--- src/rtl/scan_pkg.sv ---
// Shared encodings for the scanner/collector handshake and the collector FSM.
package scan_pkg;

    typedef enum logic [2:0] {
        SCAN_LOWPOWER     = 3'd0,
        SCAN_STANDBY      = 3'd1,
        SCAN_COLLECTING   = 3'd2,
        SCAN_IDLE         = 3'd3,
        SCAN_TRANSFERRING = 3'd4,
        SCAN_FLUSHING     = 3'd5
    } scan_state_t;

    typedef enum logic [1:0] {
        COLL_WAIT,
        COLL_GRANT,
        COLL_RECV,
        COLL_REFUSE
    } coll_state_t;

    localparam int DEFAULT_XFER_LEN = 4;

    // Event counters stick at all-ones instead of wrapping.
    function automatic logic [7:0] sat_inc(input logic [7:0] value);
        return (value == 8'hFF) ? value : value + 8'd1;
    endfunction

endpackage

--- src/rtl/scan_fifo.sv ---
// First-word-fall-through receive FIFO; a push into a full FIFO only lands
// when the head is popped on the same edge.
module scan_fifo #(
    parameter int DATA_W = 8,
    parameter int DEPTH  = 8
) (
    input  logic                     clk,
    input  logic                     reset,
    input  logic                     push,
    input  logic [DATA_W-1:0]        push_data,
    input  logic                     pop,
    output logic [DATA_W-1:0]        head,
    output logic                     full,
    output logic                     empty,
    output logic [$clog2(DEPTH):0]   count
);
    localparam int AW = $clog2(DEPTH);
    localparam logic [AW:0] FULL_COUNT = (AW + 1)'(DEPTH);

    logic [DATA_W-1:0] mem [DEPTH];
    logic [AW-1:0]     wr_ptr;
    logic [AW-1:0]     rd_ptr;
    logic              do_push;
    logic              do_pop;

    assign empty   = (count == '0);
    assign full    = (count == FULL_COUNT);
    assign do_pop  = pop && !empty;
    assign do_push = push && (!full || do_pop);
    assign head    = mem[rd_ptr];

    always_ff @(posedge clk) begin
        if (reset) begin
            wr_ptr <= '0;
            rd_ptr <= '0;
            count  <= '0;
        end else begin
            if (do_push) wr_ptr <= wr_ptr + 1'b1;
            if (do_pop)  rd_ptr <= rd_ptr + 1'b1;
            case ({do_push, do_pop})
                2'b10:   count <= count + 1'b1;
                2'b01:   count <= count - 1'b1;
                default: count <= count;
            endcase
        end
    end

    // Storage carries no reset; the pointers alone define what is valid.
    always_ff @(posedge clk) begin
        if (!reset && do_push) mem[wr_ptr] <= push_data;
    end

endmodule

--- src/rtl/scan_collector.sv ---
// Grants or refuses scanner transfer offers, buffers granted bursts in a FIFO
// and keeps burst statistics plus a sticky error flag.
module scan_collector
    import scan_pkg::*;
#(
    parameter int DATA_W   = 8,
    parameter int DEPTH    = 8,
    parameter int XFER_LEN = DEFAULT_XFER_LEN
) (
    input  logic              clk,
    input  logic              reset,
    input  logic [2:0]        scan_state,
    input  logic              ready_to_transfer,
    input  logic              flush_req,
    input  logic              xfer_valid,
    input  logic [DATA_W-1:0] xfer_data,
    output logic              start_transfer,
    output logic              start_flush,
    output logic              out_valid,
    output logic [DATA_W-1:0] out_data,
    input  logic              out_ready,
    output logic              busy,
    output logic [7:0]        bursts_ok,
    output logic [7:0]        bursts_dropped,
    output logic              err
);
    localparam int CW  = $clog2(DEPTH) + 1;
    localparam int WCW = $clog2(XFER_LEN + 1);
    localparam logic [CW-1:0]  DEPTH_C   = CW'(DEPTH);
    localparam logic [CW-1:0]  XFER_C    = CW'(XFER_LEN);
    localparam logic [WCW-1:0] LAST_WORD = WCW'(XFER_LEN - 1);

    coll_state_t    state;
    coll_state_t    next_state;
    logic [WCW-1:0] word_cnt;
    logic [CW-1:0]  fifo_count;
    logic           fifo_full;
    logic           fifo_empty;
    logic           push;
    logic           has_room;
    logic           offer;
    logic           burst_done;
    logic           burst_abort;
    logic           overflow;

    scan_fifo #(.DATA_W(DATA_W), .DEPTH(DEPTH)) u_fifo (
        .clk       (clk),
        .reset     (reset),
        .push      (push),
        .push_data (xfer_data),
        .pop       (out_ready),
        .head      (out_data),
        .full      (fifo_full),
        .empty     (fifo_empty),
        .count     (fifo_count)
    );

    // Registered occupancy, so a pop in the decision cycle is not yet counted as free.
    assign has_room  = (DEPTH_C - fifo_count) >= XFER_C;
    assign offer     = ready_to_transfer && (scan_state == SCAN_IDLE);
    assign overflow  = push && fifo_full && !(out_ready && !fifo_empty);
    assign out_valid = !fifo_empty;
    assign busy      = (state == COLL_GRANT) || (state == COLL_RECV);

    always_comb begin
        next_state     = state;
        start_transfer = 1'b0;
        start_flush    = 1'b0;
        push           = 1'b0;
        burst_done     = 1'b0;
        burst_abort    = 1'b0;
        case (state)
            COLL_WAIT: begin
                if (offer && has_room)       next_state = COLL_GRANT;
                else if (offer || flush_req) next_state = COLL_REFUSE;
            end
            COLL_GRANT: begin
                start_transfer = 1'b1;
                next_state     = COLL_RECV;
            end
            COLL_RECV: begin
                push = xfer_valid;
                if (xfer_valid && word_cnt == LAST_WORD) begin
                    burst_done = 1'b1;
                    next_state = COLL_WAIT;
                end else if (scan_state == SCAN_LOWPOWER) begin
                    burst_abort = 1'b1;
                    next_state  = COLL_WAIT;
                end
            end
            COLL_REFUSE: begin
                start_flush = 1'b1;
                next_state  = COLL_WAIT;
            end
            default: next_state = COLL_WAIT;
        endcase
    end

    always_ff @(posedge clk) begin
        if (reset) state <= COLL_WAIT;
        else       state <= next_state;
    end

    always_ff @(posedge clk) begin
        if (reset) begin
            word_cnt       <= '0;
            bursts_ok      <= '0;
            bursts_dropped <= '0;
            err            <= 1'b0;
        end else begin
            if (state == COLL_GRANT) word_cnt <= '0;
            else if (push)           word_cnt <= word_cnt + 1'b1;
            if (burst_done)            bursts_ok      <= sat_inc(bursts_ok);
            if (state == COLL_REFUSE)  bursts_dropped <= sat_inc(bursts_dropped);
            if (burst_abort || overflow) err <= 1'b1;
        end
    end

endmodule

--- config.mk ---
export PLATFORM = ihp-sg13g2
export DESIGN_NAME = scan_collector
export DESIGN_NICKNAME = d
export VERILOG_FILES = /design/src/rtl/scan_pkg.sv /design/src/rtl/scan_fifo.sv /design/src/rtl/scan_collector.sv
export SDC_FILE = /design/constraint.sdc
export NUM_CORES = 1
export LEC_CHECK = 0
export BUFFER_PORTS_ARGS = -buffer_cell sg13g2_buf_2
export CAP_MARGIN = 15
export CELL_PAD_IN_SITES_DETAIL_PLACEMENT = 0
export CELL_PAD_IN_SITES_GLOBAL_PLACEMENT = 2
export CORE_ASPECT_RATIO = 1.5
export CORE_MARGIN = 25
export CORE_UTILIZATION = 30
export DETAILED_ROUTE_END_ITERATION = 10
export PLACE_DENSITY = 0.59
export SLEW_MARGIN = 15
export SYNTH_ARGS = -nofsm -noshare
export SYNTH_HDL_FRONTEND = slang
export SYNTH_SLANG_ARGS = --single-unit
--- constraint.sdc ---
create_clock -name clk -period 2.65 [get_ports clk]
set_input_delay 0 -clock clk [delete_from_list [all_inputs] [get_ports clk]]
set_output_delay 0 -clock clk [all_outputs]
set_load 0.02 [all_outputs]
# Word-level counts from Yosys, hierarchy flattened
# Memory sizes are Yosys's and may differ from the RTL's. A register that Yosys moved wholly into a read port is not among the register bits.
# Cells that the tools add are included.
# word_totals
regBits	32
mem_bits_rw	64
in_bits	17
out_inout_bits	29
wordCells	74
mem_count	1
# classes
n_addsub	8
order_cmp	1
n_eq_ne	12
mux	18
n_bitwise	2
n_reduce_logical	24
# memory_table
memory	depth	width	read_ports	rd_clocked_by_memory_dff	wr	line	text
u_fifo.mem	8	8	1	1	1	scan_fifo.sv:20	logic [DATA_W-1:0] mem [DEPTH];
# ops
operator	count
8-bit by 1-bit adder with 8-bit output, second input constant	2
8-bit equality test, second input constant	2
1-bit two-way mux	10
3-bit by 1-bit adder with 3-bit output, second input constant	3
1-bit logical AND	8
2-bit two-way mux	4
2-bit one-hot mux with 4 select lines	1
4-bit one-hot mux with 2 select lines	1
2-bit equality test, second input constant	3
3-bit by 2-bit equality test with 1-bit output, second input constant	2
3-bit two-way mux	2
2-bit AND reduction	3
4-bit by 1-bit adder with 4-bit output, second input constant	1
2-bit by 1-bit equality test with 1-bit output, second input constant	2
4-bit equality test, second input constant	1
4-bit by 3-bit >= comparator with 1-bit output, second input constant	1
1-bit logical NOT	4
4-bit logical NOT	1
1-bit logical OR	4
4-bit by 1-bit subtractor with 4-bit output, second input constant	1
4-bit subtractor, first input constant	1
3-bit logical NOT	1
3-bit by 1-bit inequality test with 1-bit output, second input constant	1
3-bit inequality test, second input constant	1
other kinds (4)	5

# Depth between registers and ports, before layout
# Gate-level depths: netlist of the first run.
# logic_depth
depth_word	8
ltp_mapped	8
ltp_nobuf	5

# Cells and area by module
# From an unflattened synthesis of the first run, not the netlist that was laid out.
# unflattened
cells_unflattened	391
hier_area_um2	8821.6
# by_module_without_submodules
mod	n_inst	cells_per_inst	area_per_inst_um2	seq_area_each_um2
scan_fifo	1	252	6602.6	3772.1
scan_collector	1	139	2219.0	1077.8

# Least setup slack after synthesis of the first run
# Ideal clock, no wire load.
# synth_path
path_type	flip-flop to flip-flop
from	reg state[0]
to	mem u_fifo.mem[0][0]
setup_time_ns	0.122
arrival_ns	1.047
setup_slack_ns	1.481
stages_incl_launch_ff	9
cell_sequence	dfrbpq_1 buf_8 nand2b_2 nor2_2 nand3b_1 buf_4 nor4_2 buf_8 mux2_1
# synth_via
elab_chain_len	6
# synth_rtl
item	line	text
from (decl)	scan_collector.sv:33	coll_state_t state;
from (signal assigned)	scan_collector.sv:101	else state <= next_state;
2-bit equality test	scan_collector.sv:72	case (state)
1-bit two-way mux	scan_collector.sv:72	
1-bit logical AND	scan_fifo.sv:29	assign do_push = push && (!full || do_pop);
1-bit logical AND	scan_fifo.sv:50	if (!reset && do_push) mem[wr_ptr] <= push_data;
1-bit two-way mux	scan_fifo.sv:50	
1-bit two-way mux (not written as such)	scan_fifo.sv:50	
to (decl)	scan_fifo.sv:20	
# Every way passes these cells.

# Final worst setup path of the first run
# layout_path
from	reg state[0]
to	mem u_fifo.mem[2][1]
# The elaborated chain is that of the path after synthesis.

==> results of run 1 <==
path summary, 6_finish.rpt:
| kind | startpoint | endpoint | slack (ns) |
|---|---|---|---|
| worst min register to register | bursts_dropped[5]$_SDFFE_PP0P_ | bursts_dropped[5]$_SDFFE_PP0P_ | 0.32 |
| worst min-delay path | reset | u_fifo.wr_ptr[2]$_SDFFE_PP0P_ | 0.009 |
| worst max register to register | state[0]$_SDFFE_PP0P_ | u_fifo.mem[2][1]$_DFFE_PP_ | 0.78 |
| worst max-delay path | state[0]$_SDFFE_PP0P_ | u_fifo.mem[2][1]$_DFFE_PP_ | 0.78 |
through the flow:
stage               worst slack (ns)  std cells
CTS                            0.660        556
floorplan                       1.48        489
finish                         0.777        556
global placement               0.767        515
detailed placement             0.677        515
global route                   0.537        556
placed cells by master (no fill, tap or decap), drive strengths merged, types with 8 or more instances in the layout:
cell / synthesis / routed
buf: 36 / 79
inv: 9 / 22
xor2: 8 / 8
mux4: 16 / 16
mux2: 74 / 74
dfrbpq: 99 / 99
nor2: 27 / 27
tiehi: 1 / 99
nor3: 20 / 20
dlygate4sd3: 0 / 11
nand3: 12 / 12
a21oi: 13 / 13
nand2: 14 / 14
synthesized netlist by cell type:
| cell type | number |
|---|---|
| nand2b_1 | 6 |
| buf_4 | 6 |
| a221oi_1 | 2 |
| nor3_2 | 4 |
| nor4_1 | 3 |
| and2_1 | 7 |
| a21o_1 | 1 |
| nor3_1 | 16 |
| a21oi_1 | 13 |
| nand4_1 | 3 |
| and4_1 | 3 |
| mux2_1 | 74 |
| buf_2 | 5 |
| dfrbpq_1 | 99 |
| nor4_2 | 2 |
| buf_8 | 6 |
| or3_1 | 3 |
| nor2_2 | 2 |
| a22oi_1 | 1 |
| and3_1 | 3 |
| mux4_1 | 16 |
| nand2_1 | 14 |
| tiehi | 1 |
| inv_1 | 9 |
| nor2_1 | 25 |
| nand3_1 | 12 |
| nand2b_2 | 1 |
| buf_1 | 19 |
| nor2b_1 | 7 |
| xor2_1 | 8 |
| nand3b_1 | 6 |
| o21ai_1 | 7 |
| xnor2_1 | 7 |
critical path, cell delays in order, from the launching register on:
cell and delay (ns):
dfrbpq_1 0.23, nand2b_2 0.18, nor2_2 0.12, nand3b_1 0.27, nor4_2 0.67, mux2_1 0.29
kinds of logic after synthesis:
| logic type | synth area share [%] |
|---|---|
| buf+inv | 5.21 |
| simple gates | 12.7 |
| flops | 54.8 |
| compound gates | 2.65 |
| xor+xnor | 2.46 |
| other cells | 0.0820 |
| mux | 22.1 |
power groups by stage:
stage          clock [mW]  sequential, mW  combinational (mW)
2_1_floorplan           0            2.19               0.268
3_3_place_gp            0            2.22               0.356
3_5_place_dp            0            2.22               0.356
4_1_cts              1.43            2.20               0.368
5_1_grt              1.49            2.20               0.396
6_report             1.39            2.20               0.359
sequential cells by signal (all words and copies together), names as in the netlist, named ones only:
| register | count |
|---|---|
| u_fifo.mem | 64 |
| u_fifo.count | 4 |
| err | 1 |
| bursts_dropped | 8 |
| state | 2 |
| bursts_ok | 8 |
| word_cnt | 3 |
| u_fifo.rd_ptr | 3 |
| u_fifo.wr_ptr | 3 |
cell type report:
cell class | instances | area (um2) | share of cell area [%]
Clock buffer | 17 | 749 | 7.02
Tie cell | 99 | 719 | 6.73
Clock inverter | 13 | 70.8 | 0.663
Timing Repair Buffer | 73 | 713 | 6.68
Multi-Input combinational cell | 246 | 3530 | 33.0
Sequential cell | 99 | 4850 | 45.4
Inverter | 9 | 49.0 | 0.459
routing by layer:
metal	GRT usage, %	share of wire (%)
Metal3	6.69	42
Metal2	11.3	58
Metal4	0	0.41
Metal5	0	0
what timing repair did:
action,CTS,global route
setup buffers,0,0
hold endpoints to repair,66,0
hold buffers,11,0
==> results.json, run 1 <==
{
  "placed_cell_area_um2": 9680,
  "place_congestion": 0.514,
  "peakVddDrop_mv": 6.69,
  "finalPower_mw": 3.95,
  "violations": "fanout limit",
  "antennaDiodeCount": 0,
  "drtIter0Drc": 123,
  "final_antenna_net_count": 0,
  "die_x_um": 190,
  "coreArea_um2": 29000,
  "yosysWarnings": 1,
  "cp-end-kind": "flop",
  "final_nets": 562,
  "grt_max_degree": 17,
  "worstSetupPathType": "reg2reg",
  "cts_sinks": 99,
  "vias": 3036,
  "wl_metal2_mm": 8.97,
  "fp-row-count": 55,
  "slew_headroom_pct": 69.3,
  "grt_overflow": 0,
  "sw_frac_of_total_pct": 17.4,
  "hp-class": "in2reg",
  "routed-wl-metal3_mm": 6.51,
  "clk_latency_ns": 0.30,
  "whs_path_depth": 4,
  "grt_pass1_wl_mm": 23.9,
  "ctsHtreeMaxLevel": 4,
  "tns_ns": 0,
  "sequentialPowerShare_pct": 55.7,
  "hold_viol_final": 0,
  "place_hpwl_mm": 11.6,
  "cap_viol_max_count": 0,
  "numCtsBuffers": 17,
  "ff2ff_path_depth": 5,
  "syn_avg_cell_area_um2": 22.6,
  "postLayoutCellArea_um2": 10700,
  "grtUsageTotal_pct": 4.38,
  "seq_area_frac_synth_pct": 54.8,
  "clkPwrFrac_pct": 35.2,
  "die_h_um": 260,
  "hold_slack_ns": 0.00867,
  "worst_slew_pin_slew_ns": 0.769,
  "yosysTopAreaCellShare_pct": 54.8,
  "utilization_pct": 36.8,
  "drc": 0,
  "slew_violations": 0,
  "synthCells": 391,
  "num_io_pins": 46,
  "leakage_nw": 1200,
  "viasPerCell": 5.46,
  "required_ns": 2.83,
  "syn_area_um2": 8850,
  "clk_pin_slew_ns": 0.03,
  "syn_to_final_growth_pct": 20.7,
  "synth-seq-cells": 99,
  "fmax_mhz": 534,
  "worstPathMaxFanout": 8,
  "port-buffer-count": 45,
  "pwr-share-comb_pct": 9.1,
  "net-switching-power_uw": 687,
  "cts-resized-gates": 0,
  "fin_skew_ns": 0.00567,
  "grt_pass1_vias": 3284,
  "ys_types": 33,
  "die-area_um2": 49500,
  "internal-power_mw": 3.26,
  "tapCellCount": 0,
  "synth_area_leaders": "dfrbpq_1 (55%), mux2_1 (15%), mux4_1 (6.9%)",
  "fin_crit_sh_pct": 70.7,
  "yosysTopAreaCell": "dfrbpq_1",
  "root_buffer": "buf_8",
  "routed_wl_mm": 15.5,
  "wl_metal4_um": 63,
  "drive_above_1_share_pct": 12.9,
  "clk_path_buf_depth": 2,
  "period_needed_ns": 1.87,
  "cts_tree": "built",
  "grt_antenna_before_repair": 0,
  "drv_fanout": 1,
  "rsz0062_at_grt": "no",
  "power_density_nw_per_um2": 369,
  "status": "finished with violations",
  "wl_per_cell_um": 28.0,
  "cp-start-kind": "flop",
  "arrival_ns": 2.05,
  "dr.pass1.iters": 4,
  "start_util_pct": 30.5,
  "fill_cells": 1827,
  "finalSetupViolCount": 0
}
(Power assumes the default switching activity.)
==> run 2, diff against run 1 <==
Clock period 2.65 ns to 1.9 ns, I/O delays scaled along.
==> run 2 against run 1 <==
- the run still ends with fanout limit unresolved
- register-to-register slack lost 0.57 ns
- routed wire length decreased by 1.2%
- total power grew 39%
- global-route usage decreased by 0.057 points
- clock skew is 0.0011 ns lower
- combinational power increased by 40%
- via count is 3.0% higher
- core utilization grew 0.23 points
- final area rose by 0.63%
- critical endpoint is now u_fifo.mem[2][6]$_DFFE_PP_
- highest routed layer is now Metal5
==> results.json, run 2 (synthesis results as in run 1) <==
{
  "fmax_mhz": 590,
  "fill_cells": 1832,
  "path_cells": "nand2b_2, nor2_2, buf_1, nand3b_1, nor4_2, buf_1, mux2_1",
  "cpMostUsedCell": "buf_1",
  "slowest_stage": "buf_1",
  "clk_pin_slew_ns": 0.03,
  "cts_sinks": 99,
  "crit_start": "state[0]$_SDFFE_PP0P_",
  "cpPeakStageDelay_ns": 0.31,
  "ctsHtreeMaxLevel": 4,
  "root_buffer": "buf_8",
  "status": "finished with violations",
  "worstPathMaxFanout": 8,
  "max_flop_register": "u_fifo.mem",
  "place_hpwl_mm": 11.5,
  "top_layer": "Metal5",
  "vias": 3126,
  "final_antenna_net_count": 0,
  "clk_path_buf_depth": 2,
  "worstSetupPathType": "reg2reg",
  "routed-wl-metal3_mm": 6.76,
  "cp-start-kind": "flop",
  "grt_pass1_vias": 3413,
  "cap_viol_max_count": 0,
  "layout_common_cells": "dfrbpq_1 (99), tiehi (99), mux2_1 (74), buf_2 (49), nor2_1 (25)",
  "num_io_pins": 46,
  "violations": "fanout limit",
  "syn_to_final_growth_pct": 21.5,
  "finalSetupViolCount": 0,
  "slew_headroom_pct": 76.8,
  "hold_start": "xfer_valid",
  "tapCellCount": 0,
  "die_x_um": 190,
  "leakage_nw": 1200,
  "utilization_pct": 37.0,
  "final_nets": 567,
  "antennaDiodeCount": 0,
  "clk_latency_ns": 0.30,
  "path_buf_inv": 2,
  "slew_violations": 0,
  "grt_overflow": 0,
  "post-cts-setup-buffers": 0,
  "grt_max_degree": 17,
  "wl_per_cell_um": 27.4,
  "grtUsageTotal_pct": 4.32,
  "drive_above_1_share_pct": 13.5,
  "wl_metal2_mm": 8.59,
  "period_needed_ns": 1.70,
  "required_ns": 2.08,
  "reg_top3": "u_fifo.mem x64, bursts_dropped x8, bursts_ok x8",
  "path_delay_family": "simple AND/OR/NAND/NOR gates",
  "die_h_um": 260,
  "cts_tree": "built",
  "grt_pass1_wl_mm": 23.9,
  "drc": 0,
  "fin_crit_sh_pct": 89.2,
  "cp-end-kind": "flop",
  "arrival_ns": 1.87,
  "dr.pass1.iters": 4,
  "peakVddDrop_mv": 6.78,
  "whs_path_depth": 4,
  "crit_cells": 7,
  "grt_antenna_before_repair": 0,
  "fp-row-count": 55,
  "power_density_nw_per_um2": 511,
  "fin_skew_ns": 0.00460,
  "drv_fanout": 1,
  "routed_wl_mm": 15.4,
  "ff2ff_path_depth": 7,
  "start_util_pct": 30.5,
  "largest_reg_flops": 64,
  "die-area_um2": 49500,
  "port-buffer-count": 45,
  "tns_ns": 0,
  "hold_viol_final": 0,
  "place_congestion": 0.516,
  "wl_metal4_um": 16,
  "worst_slew_pin_slew_ns": 0.582,
  "rsz0062_at_grt": "no",
  "drtIter0Drc": 108,
  "viasPerCell": 5.57,
  "reg2reg_from": "state[0]$_SDFFE_PP0P_",
  "hp-class": "in2reg",
  "cts-resized-gates": 0,
  "coreArea_um2": 29000,
  "numCtsBuffers": 17
}
## run 2: stage by stage
stage | hold slack, ns | cell area (um2) | power, mW | std cells | setup WS [ns]
detailed placement | 0.244 | 9730 | 3.58 | 519 | 0.191
global placement | 0.249 | 9730 | 3.58 | 519 | 0.213
global route | 0.0934 | 10700 | 5.68 | 561 | 0.0508
floorplan | 0.136 | 9560 | 3.43 | 489 | 0.731
finish | 0.0828 | 10700 | 5.49 | 561 | 0.205
CTS | 0.0669 | 10700 | 5.56 | 561 | 0.178
## run 2: repair_timing
action / in CTS / in global routing
hold buffers: 12 / 0
endpoints found under the hold margin: 67 / 0
setup endpoints to repair: 0 / 0
## run 2: worst paths after layout
check / end / slack, ns
setup / recovery: u_fifo.mem[2][6]$_DFFE_PP_ / 0.20
hold reg to reg: bursts_dropped[5]$_SDFFE_PP0P_ / 0.31
hold / removal: word_cnt[2]$_SDFFE_PP0P_ / 0.08
setup reg to reg: u_fifo.mem[2][6]$_DFFE_PP_ / 0.20
## run 2: cell type report
cell class	count	area, um2	share of cell area [%]
inverter	9	49.0	0.456
tie	99	719	6.69
clock buffer	17	749	6.97
clock inverter	13	70.8	0.658
sequential	99	4850	45.1
multi-input combinational	246	3530	32.8
timing repair buffer	78	780	7.26
## run 2: worst register-to-register path, delay by kind of cell, from the launching register on
kind / cells / stage delay [ns]
simple gates: 4 / 0.68
buf+inv: 2 / 0.44
flops: 1 / 0.23
mux: 1 / 0.23
## run 2: report_power, final
| group | switching [mW] | internal, mW |
|---|---|---|
| clock network | 0.649 | 1.28 |
| logic | 0.237 | 0.264 |
| registers | 0.0574 | 3.00 |
## run 2: routing by layer
layer	vias to the layer above	track usage (%)
Metal2	1404	10.8
Metal4	2	0
Metal3	14	6.85
Metal5	-	0
Metal1	1706	-
==> run 3, diff against run 2 <==
Settings changed: RECOVER_POWER set to 25.
==> run 3 against run 2 <==
- first-iteration DRC count unchanged
- worst setup slack worse by 0.0014 ns
- the flow still finishes with violations (fanout limit)
- clock skew about the same
- highest routed layer is now Metal4
- final cell count stayed put
- non-clock buffer count did not move
- critical endpoint is now u_fifo.mem[2][3]$_DFFE_PP_
- final area decreased by 0.41%
==> results.json, run 3 (synthesis results as in run 1) <==
{
  "setup_ws_ns": 0.204,
  "arrival_ns": 1.87,
  "cap_viol_max_count": 0,
  "grt_pass1_vias": 3413,
  "routed_wl_mm": 15.3,
  "dp.cells": 519,
  "fp-row-count": 55,
  "drtIter0Drc": 108,
  "drc": 0,
  "wl_metal4_um": 9,
  "coreArea_um2": 29000,
  "drive_above_1_share_pct": 9.80,
  "clk_path_buf_depth": 2,
  "top_layer": "Metal4",
  "grt_overflow": 0,
  "grt_antenna_before_repair": 0,
  "clk_latency_ns": 0.30,
  "dr.pass1.iters": 4,
  "utilization_pct": 36.9,
  "tapCellCount": 0,
  "viasPerCell": 5.57,
  "num_io_pins": 46,
  "clk_pin_slew_ns": 0.03,
  "fmax_mhz": 589,
  "cp-end-kind": "flop",
  "cts-resized-gates": 0,
  "hp-class": "in2reg",
  "fin_skew_ns": 0.00439,
  "worstPathMaxFanout": 8,
  "holdBufCountCts": 12,
  "status": "finished with violations",
  "worst_slew_pin_slew_ns": 0.593,
  "grt_pass1_wl_mm": 23.9,
  "numCtsBuffers": 17,
  "fill_cells": 1838,
  "grtUsageTotal_pct": 4.32,
  "port-buffer-count": 45,
  "worst-r2r-setup-slack_ns": 0.20,
  "final_nets": 567,
  "peakVddDrop_mv": 6.78,
  "wl_per_cell_um": 27.3,
  "violations": "fanout limit",
  "cts_tree": "built",
  "cts_sinks": 99,
  "preCtsSetupSlack_ns": 0.191,
  "routed-wl-metal3_mm": 6.80,
  "start_util_pct": 30.5,
  "largest_reg_flops": 64,
  "cp-start-kind": "flop",
  "syn_to_final_growth_pct": 21.0,
  "tns_ns": 0,
  "period_needed_ns": 1.70,
  "slew_violations": 0,
  "instances_no_fill": 561,
  "fin_crit_sh_pct": 89.3,
  "leakage_nw": 1200,
  "ctsHtreeMaxLevel": 4,
  "wl_metal2_mm": 8.52,
  "slew_headroom_pct": 76.3,
  "grt_max_degree": 17,
  "place_congestion": 0.516,
  "die_h_um": 260,
  "finalPower_mw": 5.49,
  "worstSetupPathType": "reg2reg",
  "power_density_nw_per_um2": 513,
  "hold_viol_final": 0,
  "die-area_um2": 49500,
  "place_hpwl_mm": 11.5,
  "root_buffer": "buf_8",
  "rsz0062_at_grt": "no",
  "layout_common_cells": "dfrbpq_1 (99), tiehi (99), mux2_1 (74), buf_1 (36), buf_2 (29)",
  "drv_fanout": 1,
  "finalSetupViolCount": 0,
  "max_flop_register": "u_fifo.mem",
  "antennaDiodeCount": 0,
  "die_x_um": 190,
  "reg_top3": "u_fifo.mem x64, bursts_dropped x8, bursts_ok x8",
  "required_ns": 2.08,
  "post-cts-setup-buffers": 0,
  "final_antenna_net_count": 0,
  "vias": 3123
}
[run 3: changes by cell type in the layout (fill, tap and decap cells not counted)]
cell	before	now
buf_2	49	29
buf_1	16	36
nor3_1	16	17
nor3_2	4	3
[run 3: routing by layer]
| metal | up-vias | GRT usage (%) |
|---|---|---|
| Metal1 | 1706 | - |
| Metal4 | 0 | 0 |
| Metal3 | 6 | 6.85 |
| Metal2 | 1411 | 10.8 |
| Metal5 | - | 0 |
[run 3: worst max-delay path: stages (launching register included)]
cell      delay, ns
dfrbpq_1       0.23
nand2b_2       0.18
nor2_2         0.08
buf_1          0.13
nand3b_1       0.28
nor4_2         0.13
buf_1          0.31
mux2_1         0.23
[run 3: worst paths after layout]
check / start / end / depth (start not counted)
hold / removal: xfer_valid / word_cnt[2]$_SDFFE_PP0P_ / 4
hold reg to reg: err$_SDFFE_PP0P_ / err$_SDFFE_PP0P_ / 2
setup reg to reg: state[0]$_SDFFE_PP0P_ / u_fifo.mem[2][3]$_DFFE_PP_ / 7
setup / recovery: state[0]$_SDFFE_PP0P_ / u_fifo.mem[2][3]$_DFFE_PP_ / 7
[run 3: layout make-up]
cell class,instances,area (um2),share of cell area (%)
multi-input combinational,246,3520,32.9
clock inverter,13,70.8,0.661
sequential,99,4850,45.3
timing repair buffer,78,744,6.95
inverter,9,49.0,0.458
clock buffer,17,749,7.00
tie,99,719,6.71
[run 3: through the flow]
step	hold slack, ns	cell area (um2)
6_report	0.0827	10700
5_1_grt	0.0934	10700
4_1_cts	0.0669	10700
3_5_place_dp	0.244	9730
3_3_place_gp	0.249	9730
2_1_floorplan	0.136	9560
[run 3: report_power, final]
part | internal (mW) | total (mW) | switching, mW
Combinational | 0.262 | 0.498 | 0.236
Clock | 1.28 | 1.93 | 0.650
Sequential | 3.00 | 3.06 | 0.0564
